[src/rtl/ac_seq_pkg.sv]
// Shared opcodes, FSM encoding and pulse-line indexing for the accumulator op sequencer.
package ac_seq_pkg;

    localparam logic [2:0] OP_NOP   = 3'd0;
    localparam logic [2:0] OP_LD    = 3'd1;
    localparam logic [2:0] OP_CLR   = 3'd2;
    localparam logic [2:0] OP_COM   = 3'd3;
    localparam logic [2:0] OP_CIR   = 3'd4;
    localparam logic [2:0] OP_CIL   = 3'd5;
    localparam logic [2:0] OP_SWAPN = 3'd6;
    localparam logic [2:0] OP_ILL   = 3'd7;

    // A nibble swap is four single-bit left rotations.
    localparam int unsigned SWAPN_REPEAT = 4;

    localparam int unsigned NUM_PULSES = 5;
    localparam int unsigned PL_LD  = 0;
    localparam int unsigned PL_CLR = 1;
    localparam int unsigned PL_COM = 2;
    localparam int unsigned PL_CIR = 3;
    localparam int unsigned PL_CIL = 4;

    typedef enum logic [1:0] {
        ST_IDLE = 2'd0,
        ST_HIGH = 2'd1,
        ST_LOW  = 2'd2,
        ST_DONE = 2'd3
    } state_t;

    function automatic logic [NUM_PULSES-1:0] op_pulse_sel(input logic [2:0] op);
        logic [NUM_PULSES-1:0] sel;
        sel = '0;
        case (op)
            OP_LD:             sel[PL_LD]  = 1'b1;
            OP_CLR:            sel[PL_CLR] = 1'b1;
            OP_COM:            sel[PL_COM] = 1'b1;
            OP_CIR:            sel[PL_CIR] = 1'b1;
            OP_CIL, OP_SWAPN:  sel[PL_CIL] = 1'b1;
            default:           sel = '0;
        endcase
        return sel;
    endfunction

endpackage

[src/rtl/ac_op_sequencer_pulse_timer.sv]
// Loadable down-counter timing the HIGH and LOW phases; expired when it reaches zero.
module pulse_timer #(
    parameter int unsigned W = 1
) (
    input  logic         CLK,
    input  logic         CLR_clear,
    input  logic         i_load,
    input  logic [W-1:0] i_value,
    output logic         o_expired
);

    logic [W-1:0] r_cnt;

    always_ff @(posedge CLK or posedge CLR_clear) begin
        if (CLR_clear) begin
            r_cnt <= '0;
        end else if (i_load) begin
            r_cnt <= i_value;
        end else if (r_cnt != '0) begin
            r_cnt <= r_cnt - W'(1);
        end
    end

    assign o_expired = (r_cnt == '0);

endmodule

[src/rtl/ac_op_sequencer.sv]
// Expands one accepted opcode into registered one-hot accumulator pulses separated by low gaps.
module ac_op_sequencer
    import ac_seq_pkg::*;
#(
    parameter int unsigned PULSE_W = 1,
    parameter int unsigned GAP_W   = 1,
    parameter int unsigned CNT_W   = 3
) (
    input  logic             CLK,
    input  logic             CLR_clear,
    input  logic             op_valid,
    output logic             op_ready,
    input  logic [2:0]       op_code,
    input  logic [CNT_W-1:0] op_count,
    input  logic [7:0]       load_data,
    input  logic [7:0]       ac_q,
    output logic [7:0]       ac_data,
    output logic             ac_ld,
    output logic             ac_clr,
    output logic             ac_com,
    output logic             ac_cir,
    output logic             ac_cil,
    output logic             op_done,
    output logic [7:0]       result,
    output logic             err_illegal,
    output logic             busy
);

    localparam int unsigned MAX_W = (PULSE_W > GAP_W) ? PULSE_W : GAP_W;
    localparam int unsigned TW    = (MAX_W > 1) ? $clog2(MAX_W) : 1;
    // Remaining counter must also hold SWAPN_REPEAT.
    localparam int unsigned RW    = (CNT_W > 3) ? CNT_W : 3;
    localparam logic [TW-1:0] HIGH_LOAD = TW'(PULSE_W - 1);
    localparam logic [TW-1:0] GAP_LOAD  = TW'(GAP_W - 1);

    state_t                r_state;
    state_t                w_state_next;
    logic [2:0]            r_op;
    logic [7:0]            r_ac_data;
    logic [RW-1:0]         r_rem;
    logic [RW-1:0]         w_rem_next;
    logic [RW-1:0]         w_init_rem;
    logic [NUM_PULSES-1:0] r_pulse;
    logic [NUM_PULSES-1:0] w_pulse_next;
    logic                  r_op_done;
    logic                  r_err;
    logic                  w_err_next;
    logic [7:0]            r_result;
    logic                  w_accept;
    logic                  w_tmr_load;
    logic [TW-1:0]         w_tmr_value;
    logic                  w_tmr_expired;

    pulse_timer #(
        .W(TW)
    ) u_timer (
        .CLK       (CLK),
        .CLR_clear (CLR_clear),
        .i_load    (w_tmr_load),
        .i_value   (w_tmr_value),
        .o_expired (w_tmr_expired)
    );

    always_comb begin
        w_init_rem = RW'(1);
        if (op_code == OP_CIR || op_code == OP_CIL) begin
            w_init_rem = (op_count == '0) ? RW'(1) : RW'(op_count);
        end else if (op_code == OP_SWAPN) begin
            w_init_rem = RW'(SWAPN_REPEAT);
        end
    end

    always_comb begin
        w_state_next = r_state;
        w_pulse_next = '0;
        w_rem_next   = r_rem;
        w_accept     = 1'b0;
        w_tmr_load   = 1'b0;
        w_tmr_value  = '0;
        w_err_next   = 1'b0;
        case (r_state)
            ST_IDLE: begin
                if (op_valid) begin
                    w_accept   = 1'b1;
                    w_rem_next = w_init_rem;
                    if (op_code == OP_NOP || op_code == OP_ILL) begin
                        w_state_next = ST_DONE;
                        w_err_next   = (op_code == OP_ILL);
                    end else begin
                        w_state_next = ST_HIGH;
                        w_pulse_next = op_pulse_sel(op_code);
                        w_tmr_load   = 1'b1;
                        w_tmr_value  = HIGH_LOAD;
                    end
                end
            end
            ST_HIGH: begin
                if (w_tmr_expired) begin
                    w_state_next = ST_LOW;
                    w_tmr_load   = 1'b1;
                    w_tmr_value  = GAP_LOAD;
                end else begin
                    w_pulse_next = op_pulse_sel(r_op);
                end
            end
            ST_LOW: begin
                if (w_tmr_expired) begin
                    w_rem_next = r_rem - RW'(1);
                    if (r_rem != RW'(1)) begin
                        w_state_next = ST_HIGH;
                        w_pulse_next = op_pulse_sel(r_op);
                        w_tmr_load   = 1'b1;
                        w_tmr_value  = HIGH_LOAD;
                    end else begin
                        w_state_next = ST_DONE;
                    end
                end
            end
            ST_DONE: begin
                w_state_next = ST_IDLE;
            end
            default: begin
                w_state_next = ST_IDLE;
            end
        endcase
    end

    // Pulse lines are registered from the next-state decode so they never glitch.
    always_ff @(posedge CLK or posedge CLR_clear) begin
        if (CLR_clear) begin
            r_state   <= ST_IDLE;
            r_op      <= OP_NOP;
            r_ac_data <= '0;
            r_rem     <= '0;
            r_pulse   <= '0;
            r_op_done <= 1'b0;
            r_err     <= 1'b0;
            r_result  <= '0;
        end else begin
            r_state   <= w_state_next;
            r_rem     <= w_rem_next;
            r_pulse   <= w_pulse_next;
            r_op_done <= (w_state_next == ST_DONE);
            r_err     <= w_err_next;
            if (w_accept) begin
                r_op      <= op_code;
                r_ac_data <= load_data;
            end
            if (r_state == ST_DONE) begin
                r_result <= ac_q;
            end
        end
    end

    assign op_ready    = (r_state == ST_IDLE);
    assign busy        = (r_state != ST_IDLE);
    assign ac_data     = r_ac_data;
    assign ac_ld       = r_pulse[PL_LD];
    assign ac_clr      = r_pulse[PL_CLR];
    assign ac_com      = r_pulse[PL_COM];
    assign ac_cir      = r_pulse[PL_CIR];
    assign ac_cil      = r_pulse[PL_CIL];
    assign op_done     = r_op_done;
    assign err_illegal = r_err;
    assign result      = r_result;

endmodule

[config.mk]
export PLATFORM = ihp-sg13g2
export DESIGN_NAME = ac_op_sequencer
export DESIGN_NICKNAME = d
export VERILOG_FILES = /design/src/rtl/ac_seq_pkg.sv /design/src/rtl/ac_op_sequencer_pulse_timer.sv /design/src/rtl/ac_op_sequencer.sv
export SDC_FILE = /design/constraint.sdc
export NUM_CORES = 1
export LEC_CHECK = 0
export ABC_CLOCK_PERIOD_IN_PS = 2800
export BUFFER_PORTS_ARGS = -buffer_cell sg13g2_buf_2
export CAP_MARGIN = 30
export CORE_MARGIN = 24
export CORE_UTILIZATION = 35
export DETAILED_ROUTE_END_ITERATION = 10
export GPL_ROUTABILITY_DRIVEN = 0
export PLACE_DENSITY = 0.69
export SLEW_MARGIN = 20
export SYNTH_ARGS = -nofsm -noshare
export SYNTH_HDL_FRONTEND = slang
export SYNTH_SLANG_ARGS = --single-unit
[constraint.sdc]
create_clock -name CLK -period 2.8 [get_ports CLK]
set_clock_uncertainty 0.1 [all_clocks]
set_input_delay 0 -clock CLK [delete_from_list [all_inputs] [get_ports CLK]]
set_output_delay 0 -clock CLK [all_outputs]
set_load 0.03 [all_outputs]
Word level (Yosys, flattened, before mapping)
Index checks and enable logic that the tools add are counted.

Bits in registers: 32. Input bits: 25. Output and inout port bits: 25. Word-level logic and storage cells: 82.

$add $sub $neg: 2. Equal/unequal tests: 20. Muxes and demuxes: 41. Reductions and logical operators: 10.

Operators with widths (number): $mux W5 (5); $mux W1 (22); $eq A3 B3 Y1 const B (7); $mux W3 (5); $pmux W5 S3 (1); $eq A3 B2 Y1 const B (4); $mux W2 (5); $pmux W2 S4 (1); $eq A2 B2 Y1 const B (3); $eq A3 B1 Y1 const B (2); $logic_not A3 Y1 (2); $pmux W3 S2 (1); $ne A2 B2 Y1 const B (2); $reduce_bool A2 Y1 (2); $reduce_or A2 Y1 (2); $ne A3 B1 Y1 const B (1); $pmux W1 S3 (1); $reduce_and A3 Y1 (1); $sub A3 B1 Y3 const B (1); $eq A2 B1 Y1 const B (1); $logic_not A2 Y1 (1); $logic_or A1 B1 Y1 (2); $sub A1 B1 Y1 const B (1).

Longest topological paths before layout
Gate-level depths: netlist (run 1).

Depth in word-level cells: 6. Depth in mapped cells: 5.

Cells and area by module
A second synthesis (run 1) with hierarchy kept.

Cell total of the unflattened synthesis: 143. Area total of the unflattened synthesis: 2717.8 µm².

By module, submodules not included: ac_op_sequencer (instances 1, cells an instance 139, area each 2648.9 µm², seq. area each 1518.7 µm²); pulse_timer (instances 1, cells an instance 4, area each 68.9 µm², seq. area each 49.0 µm²).

Worst setup path before layout (run 1)
Ideal clock, no wire load.

Path type: flip-flop to flip-flop. Start: register r_state[1]. End: register r_pulse[0]. Library setup time: 0.129 ns. Data arrival time: 0.807 ns. Data required time: 2.571 ns. Setup slack: 1.765 ns. Cell stages (with the launch flop): 6. Clock period less this slack: 1.035 ns. Path through: dfrbpq_1 -> nor2_2 -> inv_2 -> nor3_2 -> nand3b_1 -> o21ai_1.

Cells in the longest elaborated chain, start to end: 2. Elaborated cells between the ends (all ways): 4. Classes of those cells: 2 x eq/ne; 1 x mux; 1 x reduce/logical.

Ends and longest elaborated chain: start: declaration (RTL line ac_op_sequencer.sv:36) `state_t r_state;`; start signal: assignment (RTL line ac_op_sequencer.sv:140) `r_state <= w_state_next;`; $logic_not A2 Y1; named net op_ready (RTL line ac_op_sequencer.sv:12) `output logic op_ready,`; $pmux W5 S3 (RTL line ac_op_sequencer.sv:81) `case (r_state)`; named net w_pulse_next[0] (RTL line ac_op_sequencer.sv:44) `logic [NUM_PULSES-1:0] w_pulse_next;`; end signal: assignment (RTL line ac_op_sequencer.sv:142) `r_pulse <= w_pulse_next;`; end: declaration (RTL line ac_op_sequencer.sv:43) `logic [NUM_PULSES-1:0] r_pulse;`.

The timed path passes the listed nets, and every way through them passes these cells. A chain may end at the register's enable or synchronous reset.

Worst setup path in the final report (run 1)
Start: register r_state[1]. End: register r_pulse[2].

Cells in the longest elaborated chain, start to end: 2. Elaborated cells between the ends (all ways): 4. Classes of those cells: 2 x eq/ne; 1 x mux; 1 x reduce/logical.

Ends and longest elaborated chain (RTL line): $eq A2 B2 Y1, or another cell as far along (ac_op_sequencer.sv:81); $pmux W5 S3 (*) (ac_op_sequencer.sv:81); named net w_pulse_next[2] (ac_op_sequencer.sv:44).

Mark *: on every way through the listed nets, which the timed path passes. The rest lies on a longest branch.

==> flow_summary.yaml, run 1 <==
yosys:
  yosys.area_share.simple_pct: 13.85
  synth_xor_area_share_pct: 0.5957
  syn_inst: 112
  synthMuxAreaShare_pct: 13.40
  syn_area_sq_um: 2437
  synth_comb_area_leader: "simple AND/OR/NAND/NOR gates"
  ys_seq_area_share_pct: 62.33
  yosysUniqueCellTypes: 24
  yosys_register_bits: 31
  synth-compound-area-share_pct: 7.442
  synth_nets: 137
  yosys_warnings: 1
  synth_area_per_cell_sq_um: 21.76
timing:
  drv_fanout: 0
  hold_viol_final: 0
  min_period_over_period_pct: 49.32
  setup_violations: 0
  final_max_slew_viol_count: 0
  max_slew_margin_pct: 91.34
  tns_ps: 0
  rsz0062_at_grt: "no"
  fmax_mhz: 724.1
  fin_crit_ps: 1381
  worst_slew_pin_slew_ps: 217.1
global_routing:
  grt_pass1_wl_um: 8179
  gr-total-overflow: 0
  grt_use_total_pct: 4.547
  grt_pass1_vias: 1168
  antenna_found_initial: 0
  grt_max_degree: 9
cts:
  cts_buffers: 9
  root_buffer: "buf_4"
  cts_tree: "done"
  numClockSinks: 31
  h-tree-depth: 3
  clk_pin_slew_worst_paths_ps: 40
  clock_path_buffers: 2
  clkLatencyLatePin_ps: 220
route:
  vias: 1149
  drc_errors: 0
  totalWireLength_um: 5377
  vias_per_cell: 5.660
  wl_per_cell_um: 26.49
  dr.pass1.iters: 4
  ant_nets: 0
  first_iter_violations: 70
die:
  io_pins: 50
  die_w_um: 131.4
  start_util_pct: 36.97
  dieHeight_um: 131.4
  core-area_sq_um: 6592
  fp-row-count: 21
  dieArea_sq_um: 17280
  tap_cells: 0
critical_path:
  crit_slowest_cell: "dlygate4sd3_1"
  cp.buffers_inverters: 2
  cpPeakStageDelay_ps: 420
  crit_type: "flip-flop to flip-flop"
  cp.required_ps: 2790
  setup.worst_path.end_class: "flip-flop"
  startpoint_type: "flip-flop"
  worst_ep_arrival_time_ps: 1380
  path_cells: "nor2_2 > inv_2 > nor3_2 > nand3_1 > dlygate4sd3_1 > o21ai_1"
  cp_max_fo: 7
  path_delay_family: "buffers and inverters"
run_status:
  status: "finished, final reports clean"
place:
  dp_hpwl_um: 4115
  port_buffers: 49
finish:
  area_growth_pct: 43.41
  drive_gt1_share_pct: 31.03
  final_cell_mix: "49 x buf_2, 31 x dfrbpq_1, 28 x dlygate4sd3_1"
  diodes: 0
  fillCellCount: 344
  mostFrequentLayoutCell: "buf_2"
  finish.utilization_pct: 53.01
  nNetsFinal: 229
power:
  switching_share_pct: 28.65
  ir_drop_mv: 2.013
  combPwrFrac_pct: 34.0
  power_frac_seq_pct: 53.5
  clkPwrFrac_pct: 12.5
  p_leak_uw: 0.2240
  p_sw_uw: 507.7
  p_int_uw: 1264
  power.density_nw_per_um2: 507.1
  p_total_uw: 1772
hold_path:
  hold_class: "flip-flop to flip-flop"
run:
  drv_cap: 0
-- flip-flops by register name (all words and copies together), names as in the netlist --
signal / flops
r_pulse: 5
r_state: 2
r_op: 3
r_rem: 3
err_illegal: 1
ac_data: 8
result: 8
op_done: 1
-- what timing repair did --
action	4_1_cts	5_1_grt
hold buffers	28	0
resized for setup	0	0
endpoints found under the hold margin	31	0
setup buffers	0	0
-- layer usage --
layer / share of wire, % / up-vias / GRT usage, % / wire (um)
Metal5: 0 / - / 0 / 0
Metal4: 1.6 / 0 / 0 / 85
Metal3: 47 / 16 / 7.121 / 2526
Metal2: 51 / 534 / 11.57 / 2765
Metal1: - / 599 / - / -
-- worst paths after layout --
| check | start | slack, ps | cells past startpoint | endpoint |
|---|---|---|---|---|
| setup / recovery | r_state[1] | 1420 | 6 | r_pulse[2] |
| min in group asynchronous | CLR_clear | 300 | 3 | r_pulse[4] |
| hold reg to reg | ac_data[6] | 220 | 1 | ac_data[6] |
| max in group asynchronous | CLR_clear | 1770 | 5 | r_pulse[0] |
| hold / removal | ac_data[6] | 220 | 1 | ac_data[6] |
| setup reg to reg | r_state[1] | 1420 | 6 | r_pulse[2] |
-- area by class of cell --
type | instances | area, sq um | share of cell area [%]
clock buffers | 9 | 130.6 | 3.738
clock inverters | 1 | 5.443 | 0.1558
inverters | 6 | 34.47 | 0.9865
multi-input cells | 73 | 860.0 | 24.61
flip-flops and latches | 31 | 1519 | 43.46
repair buffers | 83 | 945.3 | 27.05
-- cell usage after synthesis --
cell / count / area (sq um)
mux2_1: 18 / 326.6
nor2b_1: 2 / 18.14
nand3b_1: 2 / 25.40
nor2_2: 1 / 10.89
nand2b_1: 5 / 45.36
nor2_1: 5 / 36.29
nor3_2: 1 / 16.33
and3_1: 2 / 25.40
inv_2: 1 / 7.258
xnor2_1: 1 / 14.52
nand2_1: 6 / 43.55
dfrbpq_1: 31 / 1519
inv_1: 5 / 27.22
nand2_2: 2 / 21.77
a22oi_1: 3 / 32.55
o21ai_1: 12 / 108.9
buf_4: 1 / 14.52
nor3_1: 1 / 9.072
a221oi_1: 1 / 14.52
or2_1: 3 / 27.22
nand4_1: 2 / 21.77
buf_2: 1 / 9.072
a21o_1: 2 / 25.40
nand3_1: 4 / 36.29
-- power by group through the flow --
| stage | Sequential [uW] | Clock (uW) | Combinational (uW) |
|---|---|---|---|
| global placement | 947 | 0 | 555 |
| global route | 968 | 245 | 650 |
| detailed placement | 954 | 0 | 561 |
| floorplan | 1060 | 0 | 255 |
| CTS | 947 | 225 | 607 |
| finish | 949 | 221 | 602 |
-- per-stage QoR --
stage | cell area, sq um | cells | worst slack (ps) | hold WS, ps
6_report | 3495 | 203 | 1419 | 216.5
5_1_grt | 3495 | 203 | 1331 | 219.9
4_1_cts | 3495 | 203 | 1478 | 220.4
3_5_place_dp | 2901 | 165 | 1702 | 93.08
3_3_place_gp | 2901 | 165 | 1753 | 91.89
2_1_floorplan | 2437 | 112 | 1765 | -9.534
-- cells by family after synthesis --
| logic type | Yosys count |
|---|---|
| compound gates | 18 |
| buf+inv | 8 |
| xor+xnor | 1 |
| simple gates | 36 |
| mux | 18 |
| flops | 31 |
Power figures use the tool's default switching activity.
==> run 2: changes to the inputs <==
--- a/config.mk
+++ b/config.mk
@@ -5,7 +5,7 @@
 export SDC_FILE = /design/constraint.sdc
 export NUM_CORES = 1
 export LEC_CHECK = 0
-export ABC_CLOCK_PERIOD_IN_PS = 2800
+export ABC_CLOCK_PERIOD_IN_PS = 1400
 export BUFFER_PORTS_ARGS = -buffer_cell sg13g2_buf_2
 export CAP_MARGIN = 30
 export CORE_MARGIN = 24
==> constraint.sdc (replaced) <==
create_clock -name CLK -period 1.4 [get_ports CLK]
set_clock_uncertainty 0.1 [all_clocks]
set_input_delay 0 -clock CLK [delete_from_list [all_inputs] [get_ports CLK]]
set_output_delay 0 -clock CLK [all_outputs]
set_load 0.03 [all_outputs]
==> run 2 against run 1 <==
  * Register-to-register slack worse by 1300 ps
  * Sequential cell count is the same
  * Critical path depth increased by 2
  * Largest cell class unchanged
==> flow_summary.yaml, run 2 (same netlist as run 1, synthesis figures left out) <==
die:
  core-area_sq_um: 6592
  start_util_pct: 36.97
  die_w_um: 131.4
  tap_cells: 0
  dieArea_sq_um: 17280
  io_pins: 50
  dieHeight_um: 131.4
  fp-row-count: 21
cts:
  cts_tree: "done"
  h-tree-depth: 3
  clk_pin_slew_worst_paths_ps: 30
  clock_path_buffers: 2
  numClockSinks: 31
  root_buffer: "buf_4"
  clkLatencyLatePin_ps: 210
  cts_buffers: 9
route:
  ant_nets: 0
  dr.pass1.iters: 4
  wl_per_cell_um: 27.06
  drc_errors: 0
  vias: 1145
  vias_per_cell: 5.585
  first_iter_violations: 53
  totalWireLength_um: 5547
hold_path:
  worstHoldEndpoint: "ac_data[6]"
  hold_start: "ac_data[6]"
  whs_path_depth: 1
  hold_class: "flip-flop to flip-flop"
timing:
  fin_crit_ps: 1317
  holdWs_ps: 218.7
  rsz0062_at_grt: "no"
  fmax_mhz: 759.3
  tns_ps: 0
  hold_viol_final: 0
  drv_fanout: 0
  max_slew_margin_pct: 90.80
  setup_violations: 0
  min_period_over_period_pct: 94.07
  worst_slew_pin_slew_ps: 230.6
  final_max_slew_viol_count: 0
place:
  port_buffers: 49
  dpl-instance-area_sq_um: 2901
  dp_hpwl_um: 4228
finish:
  diodes: 0
  drive_gt1_share_pct: 31.71
  fillCellCount: 357
  design_area_sq_um: 3513
  final_cell_mix: "49 x buf_2, 29 x dfrbpq_1, 28 x dlygate4sd3_1"
  mostFrequentLayoutCell: "buf_2"
  area_growth_pct: 44.15
  nNetsFinal: 231
power:
  p_total_uw: 3558
  power.density_nw_per_um2: 1013
  p_leak_uw: 0.2193
  ir_drop_mv: 3.991
global_routing:
  gr-total-overflow: 0
  grt_use_total_pct: 4.547
  grt_pass1_vias: 1206
  grt_max_degree: 9
  antenna_found_initial: 0
  grt_pass1_wl_um: 8496
run:
  drv_cap: 0
critical_path:
  r2r-end: "r_pulse[0]"
  startpoint_type: "primary input"
  cp_max_fo: 7
  reg2reg_slack_ps: 100
  r2r_cells: 6
  cp.required_ps: 1370
  cp-startpoint: "op_code[1]"
  regToRegStartpoint: "r_state[1]"
  setup.worst_path.end_class: "flip-flop"
  crit_type: "primary input to flip-flop"
  worst_ep_arrival_time_ps: 1290
run_status:
  status: "finished, final reports clean"
-- run 2: report_power, final --
group	total [uW]	switching, uW	internal [uW]
logic	1220	649	573
clock network	429	193	236
registers	1910	173	1740
-- run 2: metal layers --
layer / wire length, um / up-vias / part of all wire [%] / track usage (%)
Metal1: - / 607 / - / -
Metal3: 2550 / 12 / 46 / 7.447
Metal2: 2924 / 526 / 53 / 11.15
Metal5: 0 / - / 0 / 0
Metal4: 71 / 0 / 1.3 / 0
-- run 2: worst max-delay path: stages --
cell	delay, ps
dlygate4sd3_1	360
buf_2	120
buf_1	140
nor2_1	60
o21ai_1	40
dlygate4sd3_1	380
nand2_1	60
a221oi_1	130
-- run 2: final cells by class --
class | count | area [sq um] | area share (%)
Sequential cell | 31 | 1522 | 43.34
Timing Repair Buffer | 85 | 959.8 | 27.32
Multi-Input combinational cell | 73 | 860.0 | 24.48
Clock buffer | 9 | 130.6 | 3.719
Inverter | 6 | 34.47 | 0.9814
Clock inverter | 1 | 5.443 | 0.1550
-- run 2: worst max-delay path by stage --
stage,endpoint,cells past startpoint,slack [ps]
floorplan,r_pulse[0],5,360
global placement,ac_data[1],4,350
detailed placement,ac_data[3],4,280
CTS,r_pulse[0],6,70
global route,r_pulse[0],6,10
finish,r_rem[0],8,80
-- run 2: metrics by stage --
step           cells  setup slack, ps  util, %
4_1_cts          203            70.58    53.01
3_5_place_dp     165            284.2    44.01
2_1_floorplan    112            364.9        -
6_report         205            83.05    53.29
3_3_place_gp     165            352.4    44.01
5_1_grt          205            10.18    53.29
-- run 2: timing repair --
item,4_1_cts,5_1_grt
setup buffers,0,2
setup endpoints to repair,0,2
hold endpoints to repair,31,0
gates resized for setup,0,2
hold buffers,28,0
==> run 3: changes to the inputs <==
--- a/config.mk
+++ b/config.mk
@@ -13,6 +13,7 @@
 export DETAILED_ROUTE_END_ITERATION = 10
 export GPL_ROUTABILITY_DRIVEN = 0
 export PLACE_DENSITY = 0.69
+export SETUP_SLACK_MARGIN = 0.4
 export SLEW_MARGIN = 20
 export SYNTH_ARGS = -nofsm -noshare
 export SYNTH_HDL_FRONTEND = slang
==> run 3 against run 2 <==
  * Sequential cell count stayed put
  * Power is 0.48% lower
  * Sequential power hardly changed
  * Cell area is 1.6% lower
  * Global-route usage is 0.21 points lower
  * Hold slack worse by 200 ps
  * Critical path depth is 2 lower
  * Critical endpoint is now r_pulse[0]
  * Highest routed layer unchanged
==> flow_summary.yaml, run 3 (same netlist as run 1, synthesis figures left out) <==
die:
  die_w_um: 131.4
  core-area_sq_um: 6592
  fp-row-count: 21
  start_util_pct: 36.97
  dieArea_sq_um: 17280
  io_pins: 50
  dieHeight_um: 131.4
  tap_cells: 0
critical_path:
  crit_type: "flip-flop to flip-flop"
  path_delay_family: "simple AND/OR/NAND/NOR gates"
  cp.required_ps: 1380
  path_cells: "nor2_2 > buf_4 > inv_4 > nor3_2 > nand3b_1 > o21ai_1"
  cpPeakStageDelay_ps: 220
  startpoint_type: "flip-flop"
  cp_max_fo: 7
  cp.buffers_inverters: 2
  worst_ep_arrival_time_ps: 930
  setup.worst_path.end_class: "flip-flop"
  crit_slowest_cell: "dfrbpq_2"
power:
  ir_drop_mv: 4.635
  p_leak_uw: 0.2255
  power.density_nw_per_um2: 1025
global_routing:
  gr-total-overflow: 0
  antenna_found_initial: 0
  grt_pass1_vias: 1209
  grt_max_degree: 9
  grt_pass1_wl_um: 8020
  grt_use_total_pct: 4.339
finish:
  fillCellCount: 352
  stdcell_count: 201
  ff_latch_area_sq_um: 1522
  multiInputGateArea_sq_um: 863.7
  drive_gt1_share_pct: 34.33
  mostFrequentLayoutCell: "buf_2"
  diodes: 0
  final_cell_mix: "51 x buf_2, 29 x dfrbpq_1, 23 x dlygate4sd3_1"
  nNetsFinal: 227
  area_growth_pct: 41.85
place:
  dp_hpwl_um: 4057
  port_buffers: 49
  placedCellCount: 165
  dp_slack_ps: 254.9
hold_path:
  hold_class: "primary input to asynchronous set/reset pin"
timing:
  hold_viol_final: 0
  final.setup.worst_slack_ps: 456.5
  tns_ps: 0
  rsz0062_at_grt: "no"
  max_slew_margin_pct: 90.94
  fin_crit_ps: 943.5
  fmax_mhz: 1060
  min_period_over_period_pct: 67.39
  drv_fanout: 0
  setup_violations: 0
  worst_slew_pin_slew_ps: 227.2
  final_max_slew_viol_count: 0
cts:
  cts_buffers: 9
  clk_pin_slew_worst_paths_ps: 40
  cts_tree: "done"
  numClockSinks: 31
  root_buffer: "buf_4"
  h-tree-depth: 3
  clkLatencyLatePin_ps: 210
  clock_path_buffers: 2
run_status:
  status: "finished, final reports clean"
route:
  wl_per_cell_um: 26.35
  dr.pass1.iters: 4
  drc_errors: 0
  first_iter_violations: 41
  vias_per_cell: 5.547
  ant_nets: 0
  vias: 1115
  totalWireLength_um: 5297
run:
  drv_cap: 0
## run 3: final timing paths
check	from	slack, ps	cells past startpoint	end
max	r_state[1]	460	6	r_pulse[0]
min	CLR_clear	10	2	r_pulse[4]
max reg2reg	r_state[1]	460	6	r_pulse[0]
min reg2reg	result[7]	220	1	result[7]
max in group asynchronous	CLR_clear	880	3	ac_data[7]
min in group CLK	op_code[1]	20	3	err_illegal
## run 3: repair_timing
action	4_1_cts	5_1_grt
hold buffers	23	0
hold endpoints to repair	30	0
gates resized for setup	5	1
setup endpoints to repair	9	8
setup buffers	2	1
pin swaps	2	3
## run 3: final cells by class
class	instances	share of cell area, %
clock buffer	9	3.780
inverter	6	1.102
timing repair buffer	81	25.93
multi-input combinational	73	24.99
sequential	31	44.04
clock inverter	1	0.1575
## run 3: through the flow
step | utilization [%] | total power [uW] | area [sq um] | hold WS [ps]
after floorplan | - | 2641 | 2440 | -9.534
after CTS | 52.24 | 3542 | 3444 | 9.699
after global routing | 52.44 | 3707 | 3456 | 14.15
after detailed placement | 44.07 | 3038 | 2905 | 92.85
after global placement | 44.07 | 3007 | 2905 | 92.17
final | 52.44 | 3541 | 3456 | 13.96
## run 3: layer usage
metal | vias up | wire length, um | GRT usage, %
Metal1 | 595 | - | -
Metal5 | - | 0 | 0
Metal2 | 516 | 2869 | 10.70
Metal4 | 0 | 7 | 0
Metal3 | 4 | 2420 | 7.060
## run 3: power by group
part | total [uW] | internal (uW) | switching, uW
clock | 432 | 236 | 195
sequential | 1910 | 1730 | 171
combinational | 1200 | 551 | 653
## run 3: worst register-to-register path, stage delays in order (launching register included)
cell and delay (ps):
dfrbpq_2 220, nor2_2 80, buf_4 120, inv_4 40
nor3_2 100, nand3b_1 110, o21ai_1 50
